`src/rtl/imem_loader_if.sv`:
```
// imem_loader_if: byte-stream input and imem write port of the instruction-memory loader.
// Revision: 1.0
`default_nettype none

interface imem_loader_if;
  logic        in_valid;
  logic [7:0]  in_data;
  logic        in_ready;
  logic        wr_en;
  logic [31:0] wr_addr;
  logic [31:0] wr_data;

  // master = loader (drives the write port), slave = stream source / memory side
  modport master (
    input  in_valid, in_data,
    output in_ready, wr_en, wr_addr, wr_data
  );

  modport slave (
    output in_valid, in_data,
    input  in_ready, wr_en, wr_addr, wr_data
  );
endinterface

`default_nettype wire

```
`src/rtl/imem_loader.sv`:
```
// imem_loader: loads a length-prefixed little-endian byte stream into instruction memory.
// Optional trailing XOR checksum byte enabled by macro IMEM_LOADER_CHECKSUM_EN. Revision: 1.0
`default_nettype none

module imem_loader #(
  parameter int unsigned DEPTH_WORDS = 256,
  parameter logic [31:0] BASE_ADDR   = 32'h0000_0000
) (
  input  logic          clk,
  input  logic          rst,
  input  logic          start,
  imem_loader_if.master bus,
  output logic          busy,
  output logic          done,
  output logic          err,
  output logic          cpu_hold
);

  typedef enum logic [2:0] {
    IDLE  = 3'd0,
    LEN   = 3'd1,
    DATA  = 3'd2,
    CSUM  = 3'd3,
    DONE  = 3'd4,
    ERROR = 3'd5
  } state_t;

  state_t      state;
  state_t      state_nxt;
  logic        ready;
  logic        accept;
  logic        restart;
  logic        len_phase;
  logic [7:0]  len_lo;
  logic [15:0] len_word;
  logic [1:0]  byte_idx;
  logic [15:0] word_cnt;
  logic [15:0] word_total;
  logic [23:0] partial;
  logic [31:0] next_addr;
  logic        wr_en;
  logic [31:0] wr_addr;
  logic [31:0] wr_data;
`ifdef IMEM_LOADER_CHECKSUM_EN
  logic [7:0]  csum;
`endif

`ifdef IMEM_LOADER_CHECKSUM_EN
  assign ready = (state == LEN) || (state == DATA) || (state == CSUM);
`else
  assign ready = (state == LEN) || (state == DATA);
`endif

  assign accept       = bus.in_valid && ready;
  assign restart      = start && ((state == IDLE) || (state == DONE) || (state == ERROR));
  assign len_word     = {bus.in_data, len_lo};
  assign bus.in_ready = ready;
  assign bus.wr_en    = wr_en;
  assign bus.wr_addr  = wr_addr;
  assign bus.wr_data  = wr_data;

  always_ff @(posedge clk or posedge rst) begin
    if (rst) begin
      state <= IDLE;
    end else begin
      state <= state_nxt;
    end
  end

  always_comb begin
    state_nxt = state;
    busy      = 1'b0;
    done      = 1'b0;
    err       = 1'b0;
    cpu_hold  = 1'b1;
    case (state)
      IDLE: begin
        if (start) state_nxt = LEN;
      end
      LEN: begin
        busy = 1'b1;
        if (accept && len_phase) begin
          if (len_word == 16'd0)
            state_nxt = CSUM;
          else if ({16'd0, len_word} > DEPTH_WORDS)
            state_nxt = ERROR;
          else
            state_nxt = DATA;
        end
      end
      DATA: begin
        busy = 1'b1;
        if (accept && (byte_idx == 2'd3) && (word_cnt + 16'd1 == word_total))
          state_nxt = CSUM;
      end
      CSUM: begin
        busy = 1'b1;
`ifdef IMEM_LOADER_CHECKSUM_EN
        if (accept) state_nxt = (bus.in_data == csum) ? DONE : ERROR;
`else
        state_nxt = DONE;
`endif
      end
      DONE: begin
        done     = 1'b1;
        cpu_hold = 1'b0;
        if (start) state_nxt = LEN;
      end
      ERROR: begin
        err = 1'b1;
        if (start) state_nxt = LEN;
      end
      default: state_nxt = IDLE;
    endcase
  end

  always_ff @(posedge clk or posedge rst) begin
    if (rst) begin
      len_phase  <= 1'b0;
      len_lo     <= 8'd0;
      byte_idx   <= 2'd0;
      word_cnt   <= 16'd0;
      word_total <= 16'd0;
      partial    <= 24'd0;
      next_addr  <= BASE_ADDR;
      wr_en      <= 1'b0;
      wr_addr    <= BASE_ADDR;
      wr_data    <= 32'd0;
`ifdef IMEM_LOADER_CHECKSUM_EN
      csum       <= 8'd0;
`endif
    end else begin
      wr_en <= 1'b0;
      if (restart) begin
        len_phase  <= 1'b0;
        byte_idx   <= 2'd0;
        word_cnt   <= 16'd0;
        word_total <= 16'd0;
        next_addr  <= BASE_ADDR;
`ifdef IMEM_LOADER_CHECKSUM_EN
        csum       <= 8'd0;
`endif
      end
      if (accept) begin
        case (state)
          LEN: begin
            if (!len_phase) begin
              len_lo    <= bus.in_data;
              len_phase <= 1'b1;
            end else begin
              word_total <= len_word;
            end
          end
          DATA: begin
`ifdef IMEM_LOADER_CHECKSUM_EN
            csum <= csum ^ bus.in_data;
`endif
            byte_idx <= byte_idx + 2'd1;
            // The write is registered here so it lands the cycle after the 4th byte.
            if (byte_idx == 2'd3) begin
              wr_en     <= 1'b1;
              wr_addr   <= next_addr;
              wr_data   <= {bus.in_data, partial};
              next_addr <= next_addr + 32'd4;
              word_cnt  <= word_cnt + 16'd1;
            end else begin
              case (byte_idx)
                2'd0:    partial[7:0]   <= bus.in_data;
                2'd1:    partial[15:8]  <= bus.in_data;
                default: partial[23:16] <= bus.in_data;
              endcase
            end
          end
          default: ;
        endcase
      end
    end
  end

endmodule

`default_nettype wire

```
`src/flat_wrapper.sv`:
```
// flat-port wrapper written by rule: the top's interface ports become plain ports
module imem_loader_flat 
#(
  parameter int unsigned DEPTH_WORDS = 256,
  parameter logic [31:0] BASE_ADDR   = 32'h0000_0000
)
  (clk, rst, start, busy, done, err, cpu_hold, bus_in_valid, bus_in_data, bus_in_ready, bus_wr_en, bus_wr_addr, bus_wr_data);
  imem_loader_if bus_i ();
  input  logic clk;
  input  logic rst;
  input  logic start;
  output logic busy;
  output logic done;
  output logic err;
  output logic cpu_hold;
  input wire logic [$bits(bus_i.in_valid)-1:0] bus_in_valid;
  input wire logic [$bits(bus_i.in_data)-1:0] bus_in_data;
  output wire logic [$bits(bus_i.in_ready)-1:0] bus_in_ready;
  output wire logic [$bits(bus_i.wr_en)-1:0] bus_wr_en;
  output wire logic [$bits(bus_i.wr_addr)-1:0] bus_wr_addr;
  output wire logic [$bits(bus_i.wr_data)-1:0] bus_wr_data;
  assign bus_i.in_valid = bus_in_valid;
  assign bus_i.in_data = bus_in_data;
  assign bus_in_ready = bus_i.in_ready;
  assign bus_wr_en = bus_i.wr_en;
  assign bus_wr_addr = bus_i.wr_addr;
  assign bus_wr_data = bus_i.wr_data;
  imem_loader #(.DEPTH_WORDS(DEPTH_WORDS), .BASE_ADDR(BASE_ADDR)) u_core (.clk(clk), .rst(rst), .start(start), .bus(bus_i), .busy(busy), .done(done), .err(err), .cpu_hold(cpu_hold));
endmodule
```
`config.mk`:
```
export PLATFORM = ihp-sg13g2
export DESIGN_NAME = imem_loader_flat
export DESIGN_NICKNAME = d
export VERILOG_FILES = /design/src/rtl/imem_loader_if.sv /design/src/rtl/imem_loader.sv /design/src/flat_wrapper.sv
export SDC_FILE = /design/constraint.sdc
export NUM_CORES = 1
export LEC_CHECK = 0
export BUFFER_PORTS_ARGS = -buffer_cell sg13g2_buf_2
export CAP_MARGIN = 40
export CORE_AREA = 18 18 157 228
export CTS_BUF_LIST = sg13g2_buf_4 sg13g2_buf_8 sg13g2_buf_16
export CTS_CLUSTER_SIZE = 6
export DETAILED_ROUTE_END_ITERATION = 10
export DIE_AREA = 0 0 175 246
export PLACE_DENSITY = 0.71
export SLEW_MARGIN = 20
export SYNTH_ARGS = -nofsm -noshare
export SYNTH_HDL_FRONTEND = slang
export SYNTH_SLANG_ARGS = --single-unit
```
`constraint.sdc`:
```
create_clock -name clk -period 4.62 [get_ports clk]
set_clock_uncertainty 0.15 [all_clocks]
set_input_delay 0.693 -clock clk [delete_from_list [all_inputs] [get_ports clk]]
set_output_delay 0.693 -clock clk [all_outputs]
set_load 0.02 [all_outputs]
```
==> results.py, run 1 <==
metrics = {
    "critical_path": {
        "start_kind": "input port",
        "crit_start": "bus_in_valid",
        "timing.rr.start": "u_core.state[2]",
        "rr_endpoint": "u_core.next_addr[25]",
        "cp.arrival_ns": 2.40,
        "required_ns": 4.72,
        "cp-end-kind": "flip-flop",
        "r2r_slack_ns": 2.37,
        "ff2ff_path_depth": 7,
        "critPathKind": "input port to flip-flop",
        "crit_fanout": 8,
    },
    "global_routing": {
        "grt.total_usage": 0.0774,
        "grt_pass1_wl_um": 38800,
        "antenna_found_initial": 0,
        "overflow": 0,
        "grt_max_degree": 17,
        "grt_pass1_vias": 5774,
    },
    "route": {
        "dr_wl_metal3_um": 9570,
        "ant_nets": 0,
        "wire_per_inst_um": 27.4,
        "route.vias.total": 5510,
        "drt_first_pass_iters": 4,
        "wl_metal4_um": 742,
        "metal2_length_um": 13700,
        "wl_um": 24000,
        "drc_errors": 0,
        "drt_iter0_markers": 284,
        "avgViaCountPerCell": 6.30,
    },
    "power": {
        "peakVddDrop_mv": 3.18,
        "totalPowerFinal_mw": 3.95,
        "total_leakage_power_nw": 906,
        "p_per_area_mw_per_mm2": 245,
    },
    "sta": {
        "finalCriticalPeriod_ns": 2.31,
        "slew_violations": 0,
        "fin_tns_setup_ns": 0,
        "setup_viol": 0,
        "period_share": 0.499,
        "drv_fanout": 1,
        "grt_setup_unrepaired": "no",
        "worstMarginPinSlew_ns": 0.788,
        "relSlewSlack": 0.686,
        "hold_viol": 0,
        "max_freq_mhz": 434,
    },
    "logic_synthesis": {
        "netlist_instances": 720,
        "netlist-cell-type-count": 32,
        "synth_area_per_cell_um2": 19.2,
        "synth_top_cell_by_area": "dfrbpq_1",
        "synth.area.top_cells": "dfrbpq_1, mux2_1, o21ai_1",
        "yosysSeqAreaShare": 0.591,
        "synth.cell_area_mm2": 0.0138,
        "yosys_warnings": 1,
        "synth_top_cell_area_share": 0.591,
        "postSynthNetCount": 732,
        "synth_flop_cell": "dfrbpq_1",
        "yosys_register_bits": 167,
    },
    "run": {
        "cap_violations": 0,
    },
    "die": {
        "fp.dieH_um": 246,
        "initial_utilization": 0.480,
        "num_rows": 55,
        "core_mm2": 0.0288,
        "die_w_um": 175,
        "dieArea_mm2": 0.0431,
        "ios": 82,
        "taps": 0,
    },
    "hold_path": {
        "hp-class": "flip-flop to flip-flop",
        "min_from": "u_core.next_addr[0]",
        "hold_end": "u_core.next_addr[0]",
        "whs_path_depth": 1,
    },
    "clock_tree": {
        "ctsHoldBuffers": 0,
        "htreeDepth": 5,
        "root_buffer": "buf_8",
        "clock-sinks": 167,
        "insertion_delay_ns": 0.37,
        "cts_tree": "done",
        "cts_setup_buffers": 0,
        "path_clk_slew_ns": 0.03,
        "clockBufferDepth": 3,
        "cts_resized": 0,
        "cts_made_buffers": 49,
    },
    "final_layout": {
        "drive_gt1_frac": 0.154,
        "nets": 882,
        "final-instance-count-excl-fill": 875,
        "final_common_cell": "dfrbpq_1",
        "design_area_mm2": 0.0161,
        "layout_common_cells": "dfrbpq_1, o21ai_1, buf_2",
        "n_antenna_cell": 0,
        "fin_util": 0.559,
        "area_growth_pct": 16.5,
        "fillCellCount": 1485,
    },
    "place": {
        "port_buffers": 81,
        "gp_congestion": 0.495,
        "dp.cells": 819,
        "dpl.hpwl_um": 18000,
        "place_area_mm2": 0.0146,
    },
    "outcome": {
        "status": "finished, violations left",
        "violations": "fanout limit",
    },
}
==> cell type report <==
class                           instances  area [um2]  share of cell area
Clock inverter                          7        38.1             0.00236
Clock buffer                           49        1500              0.0933
Inverter                               38         207              0.0128
Multi-Input combinational cell        465        4970               0.308
Sequential cell                       167        8180               0.507
Timing Repair Buffer                  149        1230              0.0762
==> through the flow <==
stage	hold WS (ns)	worst slack, ns
after floorplan	0.105	0.729
after global placement	0.114	1.97
after detailed placement	0.118	1.94
after CTS	0.125	2.32
after global routing	0.141	2.15
final	0.122	2.31
==> cells by family (layout without fill, tap and decap cells) <==
group | Yosys count | in the layout | synth area share
flip-flops | 167 | 167 | 0.591
multiplexers | 69 | 69 | 0.0905
AO/OA/AOI/OAI | 116 | 116 | 0.0775
AND/OR/NAND/NOR | 251 | 251 | 0.161
XOR/XNOR | 29 | 29 | 0.0304
buffers and inverters | 88 | 243 | 0.0498
==> metal layers <==
metal   global-route usage  vias to the layer above  part of all wire
Metal1                   -                     2900                 -
Metal2               0.212                     2516              0.57
Metal3               0.108                       94              0.40
Metal4             0.00177                        0             0.031
Metal5                   0                        -                 0
==> sequential cells by signal (all words and copies together) (netlist names) <==
signal / cells
u_core.word_total: 16
u_core.len_lo: 8
u_core.len_phase: 1
u_core.bus.wr_data: 32
u_core.word_cnt: 16
u_core.bus.wr_addr: 32
u_core.byte_idx: 2
u_core.next_addr: 32
u_core.bus.wr_en: 1
u_core.state: 3
u_core.partial: 24
==> worst max-delay path: stages <==
cell and delay, ns:
buf_2 0.07, nand2b_2 0.05, nor4_2 0.29, nand4_1 0.43
nor4_2 0.43, buf_1 0.22, a21oi_1 0.09, mux2_1 0.12
==> cells in the mapped netlist (2+ instances only) <==
| cell type | instances |
|---|---|
| a21o_1 | 5 |
| a21oi_1 | 15 |
| and2_1 | 12 |
| and3_1 | 5 |
| and4_1 | 5 |
| buf_1 | 43 |
| buf_16 | 2 |
| buf_2 | 2 |
| buf_8 | 2 |
| dfrbpq_1 | 167 |
| inv_1 | 38 |
| mux2_1 | 69 |
| nand2_1 | 73 |
| nand2b_1 | 8 |
| nand2b_2 | 2 |
| nand3_1 | 39 |
| nand3b_1 | 2 |
| nand4_1 | 21 |
| nor2_1 | 46 |
| nor2b_1 | 7 |
| nor3_1 | 11 |
| nor4_1 | 10 |
| nor4_2 | 2 |
| o21ai_1 | 95 |
| or2_1 | 3 |
| or3_1 | 3 |
| xnor2_1 | 22 |
| xor2_1 | 7 |
==> power breakdown <==
group	total (mW)	switching, mW	internal [mW]
Clock	1.50	0.465	1.03
Sequential	2.15	0.0549	2.10
Combinational	0.307	0.187	0.120
Total	3.95	0.707	3.25
==> worst max-delay path by stage <==
| stage | cells after the start | to | slack, ns |
|---|---|---|---|
| 6_report | 8 | u_core.next_addr[25] | 2.31 |
| 5_1_grt | 7 | u_core.next_addr[24] | 2.15 |
| 2_1_floorplan | 1 | u_core.bus.wr_addr[0] | 0.73 |
| 3_3_place_gp | 8 | u_core.next_addr[24] | 1.97 |
| 3_5_place_dp | 8 | u_core.next_addr[24] | 1.94 |
| 4_1_cts | 8 | u_core.next_addr[24] | 2.32 |
Power figures use the tool's default switching activity.
==> inputs of run 2 (changes only) <==
==> constraint.sdc (replaced) <==
create_clock -name clk -period 2.36 [get_ports clk]
set_clock_uncertainty 0.15 [all_clocks]
set_input_delay 0.354 -clock clk [delete_from_list [all_inputs] [get_ports clk]]
set_output_delay 0.354 -clock clk [all_outputs]
set_load 0.02 [all_outputs]
==> run 2 against run 1 <==
The run still ends with fanout limit unresolved. Largest power group unchanged. Flip-flop and latch count stayed put. Sequential share of layout area is 0.35 points lower. Clock power is 97% higher. Via count is 2.4% higher. Sequential power is 96% higher. Non-clock buffer count is 10 higher.
==> results.py, run 2 (synthesis results as in run 1) <==
metrics = {
    "outcome": {
        "status": "finished, violations left",
        "violations": "fanout limit",
    },
    "critical_path": {
        "worstPathCellList": "nand2b_2 -> nor4_2 -> nand4_1 -> nor4_2 -> buf_1 -> a21oi_1 -> mux2_1",
        "path_buf_inv": 1,
        "required_ns": 2.46,
        "critPathSlowestCell": "nor4_2",
        "start_kind": "flip-flop",
        "critPathKind": "flip-flop to flip-flop",
        "slowest_delay_ns": 0.35,
        "cp.arrival_ns": 1.97,
        "crit_fanout": 7,
        "cp-end-kind": "flip-flop",
        "critPathTopFamily": "simple AND/OR/NAND/NOR gates",
        "cp_common_cell": "nor4_2",
    },
    "sta": {
        "hold_viol": 0,
        "slew_violations": 0,
        "relSlewSlack": 0.787,
        "max_freq_mhz": 536,
        "setup_viol": 0,
        "period_share": 0.790,
        "grt_setup_unrepaired": "no",
        "layout_setup_ws_ns": 0.495,
        "worstMarginPinSlew_ns": 0.535,
        "drv_fanout": 1,
        "fin_tns_setup_ns": 0,
        "finalCriticalPeriod_ns": 1.87,
    },
    "final_layout": {
        "drive_gt1_frac": 0.158,
        "final_common_cell": "dfrbpq_1",
        "n_antenna_cell": 0,
        "area_growth_pct": 17.3,
        "nets": 892,
        "design_area_mm2": 0.0162,
        "fillCellCount": 1517,
        "multiInputGateArea_mm2": 0.00497,
        "reg.largest.list": "u_core.bus.wr_addr: 32 flops, u_core.bus.wr_data: 32 flops, u_core.next_addr: 32 flops",
        "seq_area_mm2": 0.00818,
        "layout_common_cells": "dfrbpq_1, o21ai_1, buf_2",
    },
    "die": {
        "taps": 0,
        "initial_utilization": 0.480,
        "ios": 82,
        "die_w_um": 175,
        "core_mm2": 0.0288,
        "dieArea_mm2": 0.0431,
        "num_rows": 55,
        "fp.dieH_um": 246,
    },
    "global_routing": {
        "antenna_found_initial": 0,
        "grt_pass1_vias": 5763,
        "overflow": 0,
        "grt_pass1_wl_um": 39300,
        "grt_max_degree": 17,
        "grt.total_usage": 0.0788,
    },
    "clock_tree": {
        "htreeDepth": 5,
        "insertion_delay_ns": 0.37,
        "clockBufferDepth": 3,
        "path_clk_slew_ns": 0.03,
        "cts_made_buffers": 49,
        "cts_tree": "done",
        "clock-sinks": 167,
        "root_buffer": "buf_8",
    },
    "place": {
        "gp_congestion": 0.485,
        "place_ws_ns": 0.434,
        "dpl.hpwl_um": 18300,
        "port_buffers": 81,
        "place_area_mm2": 0.0147,
    },
    "route": {
        "drt_iter0_markers": 267,
        "dr_wl_metal3_um": 10100,
        "wl_metal4_um": 772,
        "wl_um": 24700,
        "metal2_length_um": 13800,
        "drc_errors": 0,
        "wire_per_inst_um": 27.9,
        "avgViaCountPerCell": 6.38,
        "ant_nets": 0,
        "drt_first_pass_iters": 4,
        "route.vias.total": 5642,
    },
    "power": {
        "total_leakage_power_nw": 896,
        "totalPowerFinal_mw": 7.78,
        "p_per_area_mw_per_mm2": 479,
        "peakVddDrop_mv": 6.56,
    },
    "hold_path": {
        "hp-class": "input port to flip-flop",
    },
    "run": {
        "cap_violations": 0,
    },
}
## run 2: cell types whose count changed in the layout (fill, tap and decap cells not counted), sizes merged
cell and change:
dlygate4sd3 +2, buf +8
## run 2: metrics by stage
step	hold slack [ns]	util	instances
final	0.0211	0.563	885
after global placement	0.120	0.508	827
after CTS	0.00170	0.563	884
after floorplan	0.105	-	720
after global routing	0.0151	0.563	885
after detailed placement	0.124	0.508	827
## run 2: layout make-up
cell class | instances | area share
inverter | 38 | 0.0128
multi-input combinational | 465 | 0.306
timing repair buffer | 159 | 0.0823
clock inverter | 7 | 0.00235
clock buffer | 49 | 0.0926
sequential | 167 | 0.504
## run 2: metal layers
metal / up-vias / part of all wire / global-route usage
Metal4: 0 / 0.031 / 0.000312
Metal2: 2604 / 0.56 / 0.213
Metal5: - / 0 / 0
Metal1: 2925 / - / -
Metal3: 113 / 0.41 / 0.113
## run 2: worst paths after layout
check	startpoint	end	slack, ns	cells after the start
min in group asynchronous	rst	u_core.bus.wr_data[28]	0.25	3
min	bus_in_data[4]	u_core.len_lo[4]	0.02	3
max reg2reg	u_core.state[0]	u_core.next_addr[24]	0.49	7
min reg2reg	u_core.next_addr[1]	u_core.next_addr[1]	0.13	1
max in group asynchronous	rst	u_core.partial[13]	1.23	5
max	u_core.state[0]	u_core.next_addr[24]	0.49	7
## run 2: power breakdown
part / internal, mW / switching (mW)
clock network: 2.02 / 0.934
registers: 4.10 / 0.106
logic: 0.239 / 0.374
total: 6.36 / 1.41
## run 2: tightest hold or removal path: stages
cell and delay [ns]:
buf_2 0.07, nand2_1 0.03, o21ai_1 0.04
## run 2: timing repair
action,CTS,global route
resized for setup,0,0
endpoints found under the setup margin,0,0
endpoints found under the hold margin,1,1
hold buffers,1,1
setup buffers,0,0
==> inputs of run 3 (changes only) <==
==> constraint.sdc (replaced) <==
create_clock -name clk -period 1.85 [get_ports clk]
set_clock_uncertainty 0.15 [all_clocks]
set_input_delay 0.2775 -clock clk [delete_from_list [all_inputs] [get_ports clk]]
set_output_delay 0.2775 -clock clk [all_outputs]
set_load 0.02 [all_outputs]
==> run 3 against run 2 <==
The run still ends with fanout limit unresolved. Critical path depth is 1 lower. Non-clock buffer count is 22 higher. Total power is 28% higher. Cell count is 2.5% higher. Critical path type unchanged.
==> results.py, run 3 (synthesis results as in run 1) <==
metrics = {
    "outcome": {
        "status": "finished, violations left",
        "violations": "fanout limit",
    },
    "clock_tree": {
        "cts_tree": "done",
        "path_clk_slew_ns": 0.03,
        "cts_made_buffers": 49,
        "insertion_delay_ns": 0.37,
        "clockBufferDepth": 3,
        "htreeDepth": 5,
        "root_buffer": "buf_8",
        "clock-sinks": 167,
    },
    "global_routing": {
        "antenna_found_initial": 0,
        "grt_max_degree": 17,
        "grt_pass1_wl_um": 38900,
        "grt_pass1_vias": 5644,
        "grt.total_usage": 0.0785,
        "overflow": 0,
    },
    "route": {
        "drt_first_pass_iters": 4,
        "wire_per_inst_um": 27.5,
        "drc_errors": 0,
        "drt_iter0_markers": 317,
        "route.vias.total": 5613,
        "avgViaCountPerCell": 6.19,
        "ant_nets": 0,
        "wl_um": 25000,
    },
    "hold_path": {
        "min_from": "bus_in_valid",
        "hold_end": "u_core.len_phase",
        "whs_path_depth": 4,
        "hp-class": "input port to flip-flop",
    },
    "place": {
        "dpl.hpwl_um": 18500,
        "gp_congestion": 0.493,
        "port_buffers": 81,
    },
    "critical_path": {
        "start_kind": "flip-flop",
        "crit_fanout": 6,
        "ff2ff_path_depth": 6,
        "crit_start": "u_core.word_cnt[2]",
        "r2r_slack_ns": 0.10,
        "critPathKind": "flip-flop to flip-flop",
        "rr_endpoint": "u_core.state[0]",
        "cp-end-kind": "flip-flop",
        "required_ns": 1.90,
        "timing.rr.start": "u_core.word_cnt[2]",
        "cp.arrival_ns": 1.80,
    },
    "power": {
        "total_leakage_power_nw": 887,
        "p_per_area_mw_per_mm2": 601,
        "peakVddDrop_mv": 19.3,
        "totalPowerFinal_mw": 9.92,
    },
    "sta": {
        "fin_tns_setup_ns": 0,
        "setup_viol": 0,
        "grt_setup_unrepaired": "no",
        "slew_violations": 0,
        "drv_fanout": 1,
        "hold_viol": 0,
        "period_share": 0.946,
        "worstMarginPinSlew_ns": 0.445,
        "relSlewSlack": 0.822,
        "finalCriticalPeriod_ns": 1.75,
        "max_freq_mhz": 572,
    },
    "die": {
        "ios": 82,
        "initial_utilization": 0.480,
        "die_w_um": 175,
        "taps": 0,
        "dieArea_mm2": 0.0431,
        "fp.dieH_um": 246,
        "num_rows": 55,
        "core_mm2": 0.0288,
    },
    "final_layout": {
        "area_growth_pct": 19.1,
        "multiInputGateArea_mm2": 0.00497,
        "final_common_cell": "dfrbpq_1",
        "reg.largest.list": "u_core.bus.wr_addr: 32 flops, u_core.bus.wr_data: 32 flops, u_core.next_addr: 32 flops",
        "drive_gt1_frac": 0.163,
        "nets": 914,
        "seq_area_mm2": 0.00818,
        "layout_common_cells": "dfrbpq_1, o21ai_1, buf_2",
        "n_antenna_cell": 0,
        "fillCellCount": 1471,
    },
    "run": {
        "cap_violations": 0,
    },
}
-- run 3: changes by cell type in the layout (fill, tap and decap cells not counted) --
cell and delta:
buf_1 +8, buf_2 +8, inv_2 -1, dlygate4sd3_1 +6, inv_4 +1, buf_8 +2, buf_4 -2
-- run 3: where the power goes --
group / internal, mW / switching (mW)
sequential: 5.24 / 0.126
clock: 2.57 / 1.17
combinational: 0.322 / 0.490
-- run 3: worst max-delay path: stages (launching register included) --
cell and delay (ns):
dfrbpq_1 0.25, nand4_1 0.29, nor3_1 0.20, xnor2_1 0.14
nor4_1 0.18, nand4_1 0.17, o21ai_1 0.21
-- run 3: stage by stage --
step | cells | hold slack, ns | cell area, um2 | util | setup WS (ns)
CTS | 905 | 0.0450 | 16500 | 0.571 | 0.0972
global placement | 841 | 0.119 | 14800 | 0.513 | 0.0686
detailed placement | 841 | 0.119 | 14800 | 0.513 | 0.0420
floorplan | 720 | 0.105 | 13800 | - | 0.103
global route | 907 | 0.0448 | 16500 | 0.572 | 0.00988
finish | 907 | 0.0653 | 16500 | 0.572 | 0.101
-- run 3: per-layer routing --
metal,wire [um],track usage,vias to the layer above
Metal1,-,-,2960
Metal2,14200,0.215,2541
Metal3,10000,0.110,112
Metal4,698,0.000727,0
Metal5,0,0,-
-- run 3: repair_timing --
item | CTS | global route
gates resized for setup | 0 | 1
setup buffers | 0 | 2
setup endpoints to repair | 0 | 4
hold buffers | 8 | 0
hold endpoints to repair | 15 | 0
-- run 3: final cells by class --
cell class              instances  share of cell area
clock buffers                  49              0.0912
clock inverters                 7             0.00231
inverters                      38              0.0129
multi-input cells             465               0.301
flip-flops and latches        167               0.496
repair buffers                181              0.0961
-- run 3: how the worst max path moves through the flow --
stage / end / slack, ns / cells past startpoint
after floorplan: u_core.next_addr[22] / 0.10 / 9
after detailed placement: u_core.next_addr[25] / 0.04 / 8
after CTS: u_core.state[0] / 0.1 / 6
final: u_core.state[0] / 0.10 / 6
after global routing: u_core.state[0] / 0.01 / 6
after global placement: u_core.next_addr[24] / 0.07 / 8
